<file path="src/rtl/pwm_fader_pkg.sv">
// Shared definitions for the multi-channel PWM fader: default sizes,
// per-channel fade state encoding and prescaler sizing helper.
package pwm_fader_pkg;

   localparam int DEF_WIDTH        = 10;
   localparam int DEF_CHANNELS     = 4;
   localparam int DEF_FADE_PERIODS = 4;

   typedef enum logic [1:0] {
      ST_IDLE = 2'd0,
      ST_UP   = 2'd1,
      ST_DOWN = 2'd2
   } ch_state_t;

   // Prescaler must hold 0..periods-1; a single period still needs one bit.
   function automatic int presc_width(input int periods);
      return (periods > 1) ? $clog2(periods) : 1;
   endfunction

endpackage

</file>
<file path="src/rtl/pwm_fader_ch.sv">
// One PWM channel: target/current/shadow levels, fade FSM, duty comparator
// and registered output with selectable polarity.
module pwm_fader_ch
   import pwm_fader_pkg::*;
#(
   parameter int WIDTH      = DEF_WIDTH,
   parameter bit ACTIVE_LOW = 1'b1
) (
   input  logic             clk,
   input  logic             reset,
   input  logic [WIDTH-1:0] cnt,
   input  logic             wrap,
   input  logic             step,
   input  logic             wr_hit,
   input  logic [WIDTH-1:0] wr_level,
   input  logic             wr_fade,
   output logic             pwm_out,
   output logic             busy
);

   ch_state_t        state, state_next;
   logic [WIDTH-1:0] current, current_next;
   logic [WIDTH-1:0] target, target_next;
   logic [WIDTH-1:0] shadow;
   logic [WIDTH-1:0] current_up;
   logic [WIDTH-1:0] current_dn;

   assign current_up = current + 1'b1;
   assign current_dn = current - 1'b1;

   // A write always takes priority, so a step landing on the same edge is dropped.
   always_comb begin
      state_next   = state;
      current_next = current;
      target_next  = target;
      if (wr_hit) begin
         target_next = wr_level;
         if (!wr_fade) begin
            current_next = wr_level;
            state_next   = ST_IDLE;
         end else if (wr_level > current) begin
            state_next = ST_UP;
         end else if (wr_level < current) begin
            state_next = ST_DOWN;
         end else begin
            state_next = ST_IDLE;
         end
      end else if (step) begin
         case (state)
            ST_UP: begin
               current_next = current_up;
               if (current_up == target) state_next = ST_IDLE;
            end
            ST_DOWN: begin
               current_next = current_dn;
               if (current_dn == target) state_next = ST_IDLE;
            end
            default: begin
               state_next = ST_IDLE;
            end
         endcase
      end
   end

   // Shadow only follows current at the period wrap, keeping every pulse whole.
   always_ff @(posedge clk) begin
      if (reset) begin
         state   <= ST_IDLE;
         current <= '0;
         target  <= '0;
         shadow  <= '0;
         pwm_out <= ACTIVE_LOW;
      end else begin
         state   <= state_next;
         current <= current_next;
         target  <= target_next;
         if (wrap) shadow <= current;
         pwm_out <= (cnt < shadow) ^ ACTIVE_LOW;
      end
   end

   assign busy = (state != ST_IDLE);

endmodule

</file>
<file path="src/rtl/pwm_fader.sv">
// Multi-channel phase-aligned PWM generator: shared period counter, fade
// prescaler and write decode feeding one pwm_fader_ch per output.
module pwm_fader
   import pwm_fader_pkg::*;
#(
   parameter int WIDTH        = DEF_WIDTH,
   parameter int CHANNELS     = DEF_CHANNELS,
   parameter int CH_W         = 2,
   parameter int FADE_PERIODS = DEF_FADE_PERIODS,
   parameter bit ACTIVE_LOW   = 1'b1
) (
   input  logic                clk,
   input  logic                reset,
   input  logic                wr_en,
   input  logic [CH_W-1:0]     wr_ch,
   input  logic [WIDTH-1:0]    wr_level,
   input  logic                wr_fade,
   output logic [CHANNELS-1:0] pwm_out,
   output logic [CHANNELS-1:0] busy,
   output logic                period_tick
);

   localparam int PW = presc_width(FADE_PERIODS);
   localparam logic [WIDTH-1:0] LAST_M1 = {{(WIDTH-1){1'b1}}, 1'b0};

   logic [WIDTH-1:0] cnt;
   logic [PW-1:0]    presc;
   logic             wrap;
   logic             step;

   assign wrap = (cnt == '1);
   assign step = wrap && (presc == PW'(FADE_PERIODS - 1));

   // period_tick is decoded one cycle early so the registered pulse lines up with cnt at max.
   always_ff @(posedge clk) begin
      if (reset) begin
         cnt         <= '0;
         presc       <= '0;
         period_tick <= 1'b0;
      end else begin
         cnt         <= cnt + 1'b1;
         period_tick <= (cnt == LAST_M1);
         if (wrap) presc <= step ? '0 : presc + 1'b1;
      end
   end

   for (genvar i = 0; i < CHANNELS; i++) begin : g_ch
      logic wr_hit;
      assign wr_hit = wr_en && (wr_ch == CH_W'(i));

      pwm_fader_ch #(
         .WIDTH      (WIDTH),
         .ACTIVE_LOW (ACTIVE_LOW)
      ) u_ch (
         .clk      (clk),
         .reset    (reset),
         .cnt      (cnt),
         .wrap     (wrap),
         .step     (step),
         .wr_hit   (wr_hit),
         .wr_level (wr_level),
         .wr_fade  (wr_fade),
         .pwm_out  (pwm_out[i]),
         .busy     (busy[i])
      );
   end

endmodule

</file>
<file path="config.mk">
export PLATFORM = ihp-sg13g2
export DESIGN_NAME = pwm_fader
export DESIGN_NICKNAME = d
export VERILOG_FILES = /design/src/rtl/pwm_fader_pkg.sv /design/src/rtl/pwm_fader_ch.sv /design/src/rtl/pwm_fader.sv
export SDC_FILE = /design/constraint.sdc
export NUM_CORES = 1
export LEC_CHECK = 0
export BUFFER_PORTS_ARGS = -buffer_cell sg13g2_buf_2
export CORE_ASPECT_RATIO = 2
export CORE_MARGIN = 22
export CORE_UTILIZATION = 36
export DETAILED_ROUTE_END_ITERATION = 7
export GPL_TIMING_DRIVEN = 0
export PLACE_DENSITY = 0.48
export SETUP_SLACK_MARGIN = 0.05
export SYNTH_ARGS = -nofsm -noshare
export SYNTH_HDL_FRONTEND = slang
export SYNTH_HIERARCHICAL = 1
export SYNTH_SLANG_ARGS = --single-unit
</file>
<file path="constraint.sdc">
create_clock -name clk -period 1.95 [get_ports clk]
set_input_delay 0.195 -clock clk [delete_from_list [all_inputs] [get_ports clk]]
set_output_delay 0.195 -clock clk [all_outputs]
set_load 0.05 [all_outputs]
</file>
# Word level (Yosys, flattened, before mapping)
# Index checks and enable logic that the tools add are counted.
[totals]
reg_bits = 145
in_bits = 16
wordCells = 155
[classes]
addsub = 10
n_lt_le_gt_ge = 12
n_eq_ne = 34
mux = 46
bitwise_logic = 4
n_reduce_logical = 26
[op_table]
columns = ["operator", "count"]
rows = [
  ["$mux 10", 9],
  ["$eq 10x10->1", 8],
  ["$lt 10x10->1", 8],
  ["$pmux 10 s2", 4],
  ["$mux 2", 29],
  ["$add 10x1->10 const B", 5],
  ["$gt 10x10->1", 4],
  ["$sub 10x1->10 const B", 4],
  ["$ne 3x1->1 const B", 8],
  ["$reduce_and 3->1", 8],
  ["$eq 10x10->1 const B", 2],
  ["$pmux 2 s2", 4],
  ["$reduce_bool 2->1", 8],
  ["$eq 2x2->1 const B", 7],
  ["$reduce_bool 3->1", 4],
  ["$eq 2x1->1 const B", 5],
  ["$ne 2x2->1 const B", 4],
  ["$logic_and 1x1->1", 5],
  ["$not 1->1", 4],
  ["$add 2x1->2 const B", 1],
  ["$logic_not 2->1", 1],
]

# Longest topological paths before layout
# Gate-level depths: netlist of run 1.
[logic_depth]
word_depth = 6
ltp_mapped = 9

# By module
# The synthesis of run 1 kept the hierarchy.
[modules_own_cells]
columns = ["module", "n_inst", "cells_each", "area_each_um2", "seq_area_each_um2"]
rows = [
  ["pwm_fader_ch at g_ch[0].u_ch ...", 3, 383, 5043.7, 1616.6],
  ["pwm_fader_ch at g_ch[3].u_ch", 1, 351, 4628.1, 1616.6],
  ["pwm_fader", 1, 70, 1232.0, 636.9],
]

# Worst setup path before layout of run 1
# No wires, ideal clock.
[synth_timing]
kind = "register -> register"
from = "reg cnt[7]"
to = "reg g_ch[3].u_ch.current[4]"
setup_ps = 124
t_arrival_ps = 1699
setup_slack_ps = 127
path_stages_with_launch = 10
n_path_buf = 1
period_less_slack_ps = 1823
cell_sequence = "dfrbpq_1 > nand4_1 > nor3_1 > and3_1 > o21ai_1 > mux2_1 > buf_1 > a21o_1 > a22oi_1 > nor2_1"
[synth_between]
elab_chain_len = 4
[synth_lines]
columns = ["element", "line_no", "rtl"]
rows = [
  ["from (decl)", "pwm_fader.sv:26", "logic [WIDTH-1:0] cnt;"],
  ["from (signal assigned)", "pwm_fader.sv:41", "cnt <= cnt + 1'b1;"],
  ["$eq 10x10->1", "pwm_fader.sv:31", "assign wrap = (cnt == '1);"],
  ["via wrap", "pwm_fader.sv:28", "logic wrap;"],
  ["$logic_and 1x1->1", "pwm_fader.sv:32", "assign step = wrap && (presc == PW'(FADE_PERIODS - 1));"],
  ["via step", "pwm_fader.sv:29", "logic step;"],
  ["$reduce_bool 2->1 (no line)", "--", ""],
  ["$reduce_and 3->1 (no line)", "--", ""],
  ["to (signal assigned)", "pwm_fader_ch.sv:75", "current <= current_next;"],
  ["to (decl)", "pwm_fader_ch.sv:22", "logic [WIDTH-1:0] current, current_next;"],
]
# The timed path passes the listed nets, and every way through them passes these cells.
# A chain may end at the register's enable or synchronous reset.

# Worst setup path in the final report of run 1
[layout_timing]
from = "reg cnt[0]"
to = "reg g_ch[3].u_ch.current[5]"
# The elaborated chain is that of the path after synthesis.

==> results of run 1 <==
[cell type report]
cell class / instances / area, um2
fillers: 3636 / 31500
multi-input cells: 1257 / 12400
flip-flops and latches: 145 / 7110
clock buffers: 49 / 2220
repair buffers: 194 / 1970
plain buffers: 98 / 1270
tie cells: 145 / 1050
inverters: 65 / 359
clock inverters: 15 / 81.6
[power by group]
| group | switching, W | internal (W) |
|---|---|---|
| clock network | 0.00139 | 0.00366 |
| registers | 0.0000408 | 0.00409 |
| logic | 0.000391 | 0.000270 |
[tightest hold or removal path: stages]
cell     delay (ps)
buf_2           100
nand2_1          50
a21oi_1          50
[through the flow]
step / util, % / TNS, ps / std cells
after detailed placement: 39.9 / -42120 / 1861
after global placement: 38.3 / -32760 / 1733
after floorplan: - / 0 / 1710
after global routing: 45.7 / -927 / 1968
final: 45.7 / 0 / 1968
after CTS: 44.8 / 0 / 1951
[cells in the mapped netlist]
cell type,count
nand4_1,17
nor2_1,95
inv_1,65
or2_2,3
nand3b_1,10
nand2_1,155
o21ai_1,117
a21o_1,27
nor4_1,31
buf_1,39
nor3_2,1
a22oi_1,38
a21oi_2,3
nand2b_1,177
tiehi,5
or2_1,46
nor3_1,56
buf_4,28
a21oi_1,146
buf_2,21
a221oi_1,30
mux2_1,33
buf_8,9
dfrbpq_1,145
and4_1,8
xnor2_1,42
and3_1,19
or3_1,9
and2_1,21
nor2b_1,104
nor4_2,9
or4_1,9
mux2_2,1
xor2_1,15
buf_16,1
nand3_1,35
[per-layer routing]
| metal | up-vias | global-route usage (%) |
|---|---|---|
| Metal1 | 6162 | - |
| Metal2 | 5659 | 27.3 |
| Metal3 | 521 | 12.4 |
| Metal4 | 2 | 0.799 |
| Metal5 | - | 0 |
[kinds of logic (layout without fill, tap and decap cells)]
family                 after synthesis  count (layout)  synth area share, %
multiplexers                        34              34                 2.95
XOR/XNOR                            57              57                 3.94
flip-flops                         145             145                 33.8
AO/OA/AOI/OAI                      361             361                 17.2
AND/OR/NAND/NOR                    805             805                 34.7
other                                5             145                0.173
buffers and inverters              163             421                 7.11
[final timing paths]
check,startpoint,endpoint,cells past startpoint
max,cnt[0],g_ch[3].u_ch/current[5],15
min,wr_level[2],g_ch[3].u_ch/target[2],3
max reg2reg,cnt[0],g_ch[3].u_ch/current[5],15
min reg2reg,g_ch[0].u_ch/shadow[3],g_ch[0].u_ch/shadow[3],2
[cell usage in the layout (no fill, tap or decap), types with 59 or more instances in the layout]
cell / instances
tiehi: 145
o21ai_1: 117
a21oi_1: 142
nand2_1: 154
buf_16: 59
nor2b_1: 104
nand2b_1: 177
buf_1: 176
dfrbpq_1: 139
inv_1: 79
nor2_1: 95
[timing repair]
item / in CTS / in global routing
setup endpoints to repair: 72 / 48
pin swaps: 4 / 17
setup buffers: 26 / 22
resized for setup: 70 / 39
[state kept, by name, summed over array words and instances (netlist names)]
signal	count
presc	2
cnt	10
g_ch.u_ch/pwm_out	4
g_ch.u_ch/current	40
g_ch.u_ch/shadow	40
g_ch.u_ch/state	8
g_ch.u_ch/target	40
period_tick	1
==> results.json, run 1 <==
{
  "outcome": "finished, violations left",
  "violations": "fanout limit",
  "worst-path-buf-inv": 7,
  "area_delta_synth_final_pct": 26.2,
  "dpl_worst_slack_ps": -1230,
  "post_drt_wl_per_cell_um": 30.4,
  "ctsLongestPathBuffers": 3,
  "ir_drop_mv": 9.62,
  "hold_slack_ps": 133,
  "p_leak_nw": 2100,
  "antenna_left": 0,
  "metal2_length_um": 33500,
  "portBuffers": 23,
  "max_slew_margin_pct": 83.9,
  "tapCellCount": 0,
  "fin_crit_sh_pct": 98.5,
  "coreArea_mm2": 0.0580,
  "place_area_mm2": 0.0231,
  "dr_wl_metal3_um": 21500,
  "routed.top_layer": "Metal5",
  "start_util_pct": 36.2,
  "grt_pass1_wl_um": 87300,
  "final.setup_skew_ps": 13.6,
  "syn_avg_cell_area_um2": 13.4,
  "track_usage_pct": 9.71,
  "yosys_warnings": 7,
  "endpoint_kind": "flop",
  "max-cap-violations": 0,
  "netlist_instances": 1570,
  "synth_top_cell_by_area": "dfrbpq_1",
  "ctsHoldBuffers": 0,
  "finalMaxSlewViolations": 0,
  "num_antenna_cells": 0,
  "drt_iter0_drc": 863,
  "final_nets": 1971,
  "crit_type": "reg2reg",
  "fmax_mhz": 521,
  "rows": 90,
  "vias_per_cell": 6.27,
  "clock-sinks": 145,
  "worstPathCellList": "buf_8 > nand4_1 > buf_2 > nor3_2 > buf_8 > and3_2 > buf_2 > buf_8 > o21ai_1 > mux2_2 > buf_8 > buf_4 > a21o_1 > a22oi_1 > nor2_1",
  "finalPower_w": 0.00984,
  "gp_congestion": 0.477,
  "synth_area_mm2": 0.0210,
  "reg2reg_slack_ps": 30,
  "rsz0062_at_grt": "true",
  "die_area_mm2": 0.0828,
  "grt-ovfl-total": 0,
  "crit_path_max_incr_delay_ps": 190,
  "layout_setup_ws_ps": 29.9,
  "hold_viol_final": 0,
  "firstDrtPassIters": 4,
  "finalCriticalPeriod_ps": 1920,
  "grt_max_degree": 17,
  "yosysUniqueCellTypes": 36,
  "drv_fanout": 1,
  "drive_gt1_share_pct": 10.3,
  "yosysSeqAreaShare_pct": 33.8,
  "ys_seq_elements": 145,
  "crit_path_frequent_cell": "buf_8",
  "route.detailed.drc": 0,
  "power.density_mw_per_mm2": 371,
  "post-dp-hpwl_um": 46700,
  "cts_tree": "built",
  "worstPathArrival_ps": 2100,
  "vias": 12344,
  "worst_pin_slew_ps": 405,
  "path_clk_slew_ps": 20,
  "routed_wl_um": 59800,
  "io_pins": 25,
  "metal4_length_um": 4720,
  "antenna_found_initial": 0,
  "synth.top_cell.area_share_pct": 33.8,
  "die_height_um": 386,
  "critPathLaunchType": "flop",
  "root_buffer": "buf_16",
  "grt_pass1_vias": 11592,
  "hp-class": "in2reg",
  "cts_made_buffers": 49,
  "h-tree-depth": 5,
  "die_w_um": 215,
  "worst_path_max_delay_cell": "dfrbpq_2",
  "required_ps": 2130,
  "synth_area_leaders": "dfrbpq_1, nand2b_1, a21oi_1",
  "insertion_delay_ps": 300,
  "cp_max_fo": 8,
  "setup_violations": 0,
  "path_delay_family": "buffers and inverters",
  "finalInstanceArea_mm2": 0.0265
}
No activity file was read; power rests on OpenSTA's default activity.
==> run 2, diff against run 1 <==
Settings changed: CORE_UTILIZATION 36 to 46, PLACE_DENSITY 0.48 to 0.59, RECOVER_POWER set to 100.
==> results.json, run 2 (synthesis gave the netlist of run 1 again) <==
{
  "cts_made_buffers": 49,
  "die_w_um": 195,
  "die_area_mm2": 0.0675,
  "grt-ovfl-total": 0,
  "insertion_delay_ps": 300,
  "root_buffer": "buf_16",
  "layout_commonest_cell": "buf_1",
  "drive_gt1_share_pct": 9.24,
  "p_sw_share_pct": 18.1,
  "cts_tree": "built",
  "critPathLaunchType": "flop",
  "routed.top_layer": "Metal5",
  "crit_type": "reg2reg",
  "hold_viol_final": 0,
  "ctsLongestPathBuffers": 3,
  "hold_slack_ps": 142,
  "top_regs": "g_ch.u_ch/current x40, g_ch.u_ch/shadow x40, g_ch.u_ch/target x40",
  "p_int_w": 0.00801,
  "power.density_mw_per_mm2": 369,
  "routed_wl_um": 57700,
  "route.detailed.drc": 0,
  "worst_pin_slew_ps": 376,
  "ff_latch_area_mm2": 0.00712,
  "fillers": 2568,
  "start_util_pct": 46.6,
  "h-tree-depth": 5,
  "layout_setup_ws_ps": 77.8,
  "path_clk_slew_ps": 20,
  "multi_input_area_mm2": 0.0124,
  "area_delta_synth_final_pct": 26.4,
  "finalInstanceArea_mm2": 0.0265,
  "required_ps": 2120,
  "firstDrtPassIters": 4,
  "vias": 12749,
  "grt_pass1_vias": 11580,
  "portBuffers": 23,
  "die_height_um": 346,
  "grt_max_degree": 17,
  "fin_crit_sh_pct": 96.0,
  "antenna_left": 0,
  "cp_max_fo": 6,
  "post-dp-hpwl_um": 44300,
  "endpoint_kind": "flop",
  "drt_iter0_drc": 1144,
  "clock-sinks": 145,
  "track_usage_pct": 11.4,
  "finalPower_w": 0.00978,
  "dr_wl_metal3_um": 20200,
  "tapCellCount": 0,
  "final_nets": 1995,
  "ir_drop_mv": 10.7,
  "io_pins": 25,
  "finalMaxSlewViolations": 0,
  "max-cap-violations": 0,
  "rows": 79,
  "antenna_found_initial": 1,
  "rsz0062_at_grt": "true",
  "drv_fanout": 1,
  "clkPwrFrac_pct": 51.1,
  "p_leak_nw": 1300,
  "layout_common_cells": "buf_1, nand2b_1, nand2_1",
  "worstPathArrival_ps": 2050,
  "post_drt_wl_per_cell_um": 29.0,
  "vias_per_cell": 6.40,
  "num_antenna_cells": 0,
  "final.setup_skew_ps": 7.06,
  "metal4_length_um": 5760,
  "seq_power_share_pct": 42.2,
  "max_slew_margin_pct": 85.0,
  "outcome": "finished, violations left",
  "pwr-share-comb_pct": 6.6,
  "coreArea_mm2": 0.0450,
  "gp_congestion": 0.491,
  "fmax_mhz": 534,
  "dpl_worst_slack_ps": -1270,
  "grt_pass1_wl_um": 85900,
  "switching_power_w": 0.00177,
  "finalCriticalPeriod_ps": 1870,
  "place_area_mm2": 0.0231,
  "violations": "fanout limit",
  "setup_violations": 0,
  "hp-class": "in2reg",
  "metal2_length_um": 31800
}
==> run 2: cell types whose count changed in the layout (fill, tap and decap cells not counted), sizes merged <==
cell and change:
buf +23, dlygate4sd2 +1
==> run 2: metrics by stage <==
step	util (%)	cells	setup TNS (ps)
floorplan	-	1710	0
global placement	49.4	1733	-31110
detailed placement	51.4	1861	-43820
CTS	58.3	1983	0
global route	59.0	1992	-2.30
finish	59.0	1992	0
==> run 2: layout make-up <==
cell class                      count  area share [%]
Sequential cell                   145            26.8
Tie cell                          145            3.97
Timing Repair Buffer              219            7.88
Multi-Input combinational cell   1257            46.8
Clock inverter                     15           0.308
Clock buffer                       49            8.37
Buffer                             97            4.50
Inverter                           65            1.33
==> run 2: routing by layer <==
layer | vias up | GRT usage (%)
Metal1 | 6215 | -
Metal2 | 5805 | 32.8
Metal3 | 727 | 13.9
Metal4 | 2 | 1.14
Metal5 | - | 0
==> run 2: power groups by stage <==
stage	sequential [W]	clock, W	combinational (W)
finish	0.00413	0.00500	0.000647
global route	0.00414	0.00520	0.000709
CTS	0.00413	0.00504	0.000626
detailed placement	0.00416	0	0.000607
global placement	0.00417	0	0.000544
floorplan	0.00415	0	0.000386
==> run 2: path summary, 6_finish.rpt <==
kind / from / slack (ps) / end / cells after the start
worst max-delay path: cnt[9] / 80 / g_ch[3].u_ch/current[1] / 14
worst min-delay path: wr_level[2] / 140 / g_ch[3].u_ch/target[2] / 3
worst max register to register: cnt[9] / 80 / g_ch[3].u_ch/current[1] / 14
worst min register to register: g_ch[2].u_ch/current[8] / 300 / g_ch[2].u_ch/shadow[8] / 2
==> run 2: worst max-delay path, stage by stage, from the launching register on <==
cell and delay (ps):
dfrbpq_2 190, buf_8 80, nand4_1 150, buf_1 120
nor3_2 110, buf_2 110, and3_2 150, buf_2 90
buf_2 110, o21ai_1 80, mux2_2 180, buf_2 120
a21o_1 120, a22oi_1 80, nor2_1 50
==> run 2: what timing repair did <==
action | in CTS | in global routing
pin swaps | 7 | 14
endpoints found under the setup margin | 72 | 60
hold buffers | 0 | 0
resized for setup | 79 | 26
setup buffers | 62 | 27
cloned | 0 | 0
==> run 3, diff against run 2 <==
Settings changed: ABC_AREA set to 1, PLACE_DENSITY 0.59 to 0.6, REMOVE_ABC_BUFFERS set to 1.
==> results.json, run 3 <==
{
  "h-tree-depth": 5,
  "final.setup_skew_ps": 7.07,
  "synth_top_cell_by_area": "dfrbpq_1",
  "num_antenna_cells": 0,
  "path_delay_family": "buffers and inverters",
  "worstPathArrival_ps": 1950,
  "timing.rr.end": "g_ch[2].u_ch/shadow[4]",
  "rr_worst_depth": 12,
  "ys_seq_elements": 145,
  "synth.top_cell.area_share_pct": 38.3,
  "coreArea_mm2": 0.0396,
  "reg2reg_slack_ps": 160,
  "outcome": "finished, violations left",
  "layout_common_cells": "nand2_1, inv_1, tiehi",
  "max-cap-violations": 0,
  "endpoint_kind": "flop",
  "yosysUniqueCellTypes": 30,
  "fillers": 2333,
  "ir_drop_mv": 14.4,
  "syn_avg_cell_area_um2": 12.5,
  "path_depth": 12,
  "synth_comb_area_leader": "simple AND/OR/NAND/NOR gates",
  "worstPathCellList": "buf_8 > nand2_2 > nor3_2 > buf_1 > nand2_2 > inv_2 > buf_1 > buf_1 > buf_2 > buf_2 > o21ai_1 > a21oi_1",
  "synth.most_common_cell": "nand2_1",
  "die_area_mm2": 0.0610,
  "place_area_mm2": 0.0201,
  "cts_tree": "built",
  "top_regs": "g_ch.u_ch/current x40, g_ch.u_ch/shadow x40, g_ch.u_ch/target x40",
  "post-dp-hpwl_um": 34800,
  "root_buffer": "buf_16",
  "start_util_pct": 46.8,
  "finalCriticalPeriod_ps": 1790,
  "critPathLaunchType": "flop",
  "synth_area_mm2": 0.0185,
  "yosys_warnings": 7,
  "crit_path_frequent_cell": "buf_1",
  "grt_pass1_vias": 10031,
  "fmax_mhz": 560,
  "worst-path-buf-inv": 7,
  "drt_iter0_drc": 815,
  "r2r_start": "cnt[1]",
  "synthFlopType": "dfrbpq_1",
  "setup_violations": 0,
  "rsz0062_at_grt": "false",
  "hp-class": "in2reg",
  "route.detailed.drc": 0,
  "final_nets": 1793,
  "synth-xor-area-share_pct": 4.77,
  "finalMaxSlewViolations": 0,
  "power.density_mw_per_mm2": 430,
  "cts_made_buffers": 49,
  "cp_max_fo": 8,
  "track_usage_pct": 9.96,
  "required_ps": 2110,
  "gp_congestion": 0.466,
  "ctsLongestPathBuffers": 3,
  "synth_compound_gate_area_share_pct": 17.1,
  "antenna_found_initial": 1,
  "drv_fanout": 1,
  "io_pins": 25,
  "synthTopCellsByCount": "nand2_1, inv_1, dfrbpq_1",
  "worst_path_max_delay_cell": "dfrbpq_1",
  "fin_crit_sh_pct": 91.6,
  "crit_type": "reg2reg",
  "rows": 74,
  "p_leak_nw": 1150,
  "cp-endpoint": "g_ch[2].u_ch/shadow[4]",
  "dpl_worst_slack_ps": -658,
  "hold_viol_final": 0,
  "portBuffers": 24,
  "netlist_instances": 1485,
  "antenna_left": 0,
  "vias": 10689,
  "max_slew_margin_pct": 86.9,
  "drive_gt1_share_pct": 8.32,
  "tapCellCount": 0,
  "synth-simple-area-share_pct": 31.8,
  "layout_commonest_cell": "nand2_1",
  "setup.worst_path.start": "cnt[1]",
  "insertion_delay_ps": 290,
  "post_drt_wl_per_cell_um": 24.8,
  "violations": "fanout limit",
  "muxShareOfSynthArea_pct": 0,
  "crit_path_max_incr_delay_ps": 240,
  "yosysSeqAreaShare_pct": 38.3,
  "synth_area_leaders": "dfrbpq_1, nand2_1, a21oi_1",
  "worst_pin_slew_ps": 328,
  "grt_pass1_wl_um": 68400,
  "die_height_um": 328,
  "grt_max_degree": 17,
  "clock-sinks": 145,
  "path_clk_slew_ps": 20,
  "layout_setup_ws_ps": 163,
  "finalInstanceArea_mm2": 0.0228,
  "firstDrtPassIters": 4,
  "die_w_um": 186,
  "ctsHoldBuffers": 0,
  "routed_wl_um": 44400,
  "grt-ovfl-total": 0,
  "area_delta_synth_final_pct": 22.8,
  "vias_per_cell": 5.97
}
## run 3: changes by cell type in the layout (fill, tap and decap cells not counted), sizes merged, moves of 49 or more
cell	delta
nand2	+225
nor2b	-71
nand3	+79
inv	+120
nand2b	-150
buf	-169
or2	-49
## run 3: cells by family after synthesis
family | count (synthesis)
AND/OR/NAND/NOR | 721
XOR/XNOR | 61
buffers and inverters | 230
AO/OA/AOI/OAI | 323
flip-flops | 145
other | 5
## run 3: per-layer routing
layer | wire [um] | global-route usage [%] | up-vias
Metal5 | 15 | 0 | -
Metal4 | 2860 | 0.541 | 4
Metal3 | 16300 | 13.0 | 368
Metal2 | 25200 | 28.0 | 4819
Metal1 | - | - | 5498
## run 3: worst min-delay path by stage
stage                                      start                endpoint  slack (ps)  depth (start not counted)
after floorplan                            reset   g_ch[0].u_ch/state[0]         250                          1
after global placement    g_ch[3].u_ch/target[5]  g_ch[3].u_ch/target[5]         290                          2
after detailed placement  g_ch[3].u_ch/target[7]  g_ch[3].u_ch/target[7]         290                          2
after CTS                            wr_level[6]  g_ch[0].u_ch/target[6]         160                          3
after global routing                 wr_level[6]  g_ch[0].u_ch/target[6]         180                          3
final                                wr_level[6]  g_ch[0].u_ch/target[6]         190                          3
## run 3: power breakdown
part	switching, W	internal (W)	total, W
clock	0.00134	0.00366	0.00500
combinational	0.000434	0.000225	0.000659
sequential	0.0000487	0.00410	0.00415
## run 3: layout make-up
class	count	area, um2	share of cell area [%]
Tie cell	145	1050	4.62
Timing Repair Buffer	146	1300	5.72
Sequential cell	145	7110	31.2
Inverter	185	1030	4.52
Multi-Input combinational cell	1105	9980	43.8
Clock buffer	49	2220	9.76
Clock inverter	15	81.6	0.358
## run 3: timing repair
action,in CTS,in global routing
pin swaps,2,10
gates resized for setup,25,41
setup endpoints to repair,47,58
cloned,0,0
setup buffers,2,16
## run 3: tightest hold or removal path, cell delays in order
cell	delay [ps]
buf_2	120
nand2_1	60
a21oi_1	60
## run 3: stage by stage
step                      hold WS (ps)  std cells  power [W]  TNS (ps)  util [%]
after floorplan                    248       1580    0.00459      -695         -
after global placement             292       1604    0.00477    -75480      48.9
after detailed placement           294       1709    0.00481    -11870      50.8
after CTS                          159       1774    0.00983         0      56.8
after global routing               177       1790     0.0101         0      57.5
final                              188       1790    0.00980         0      57.5
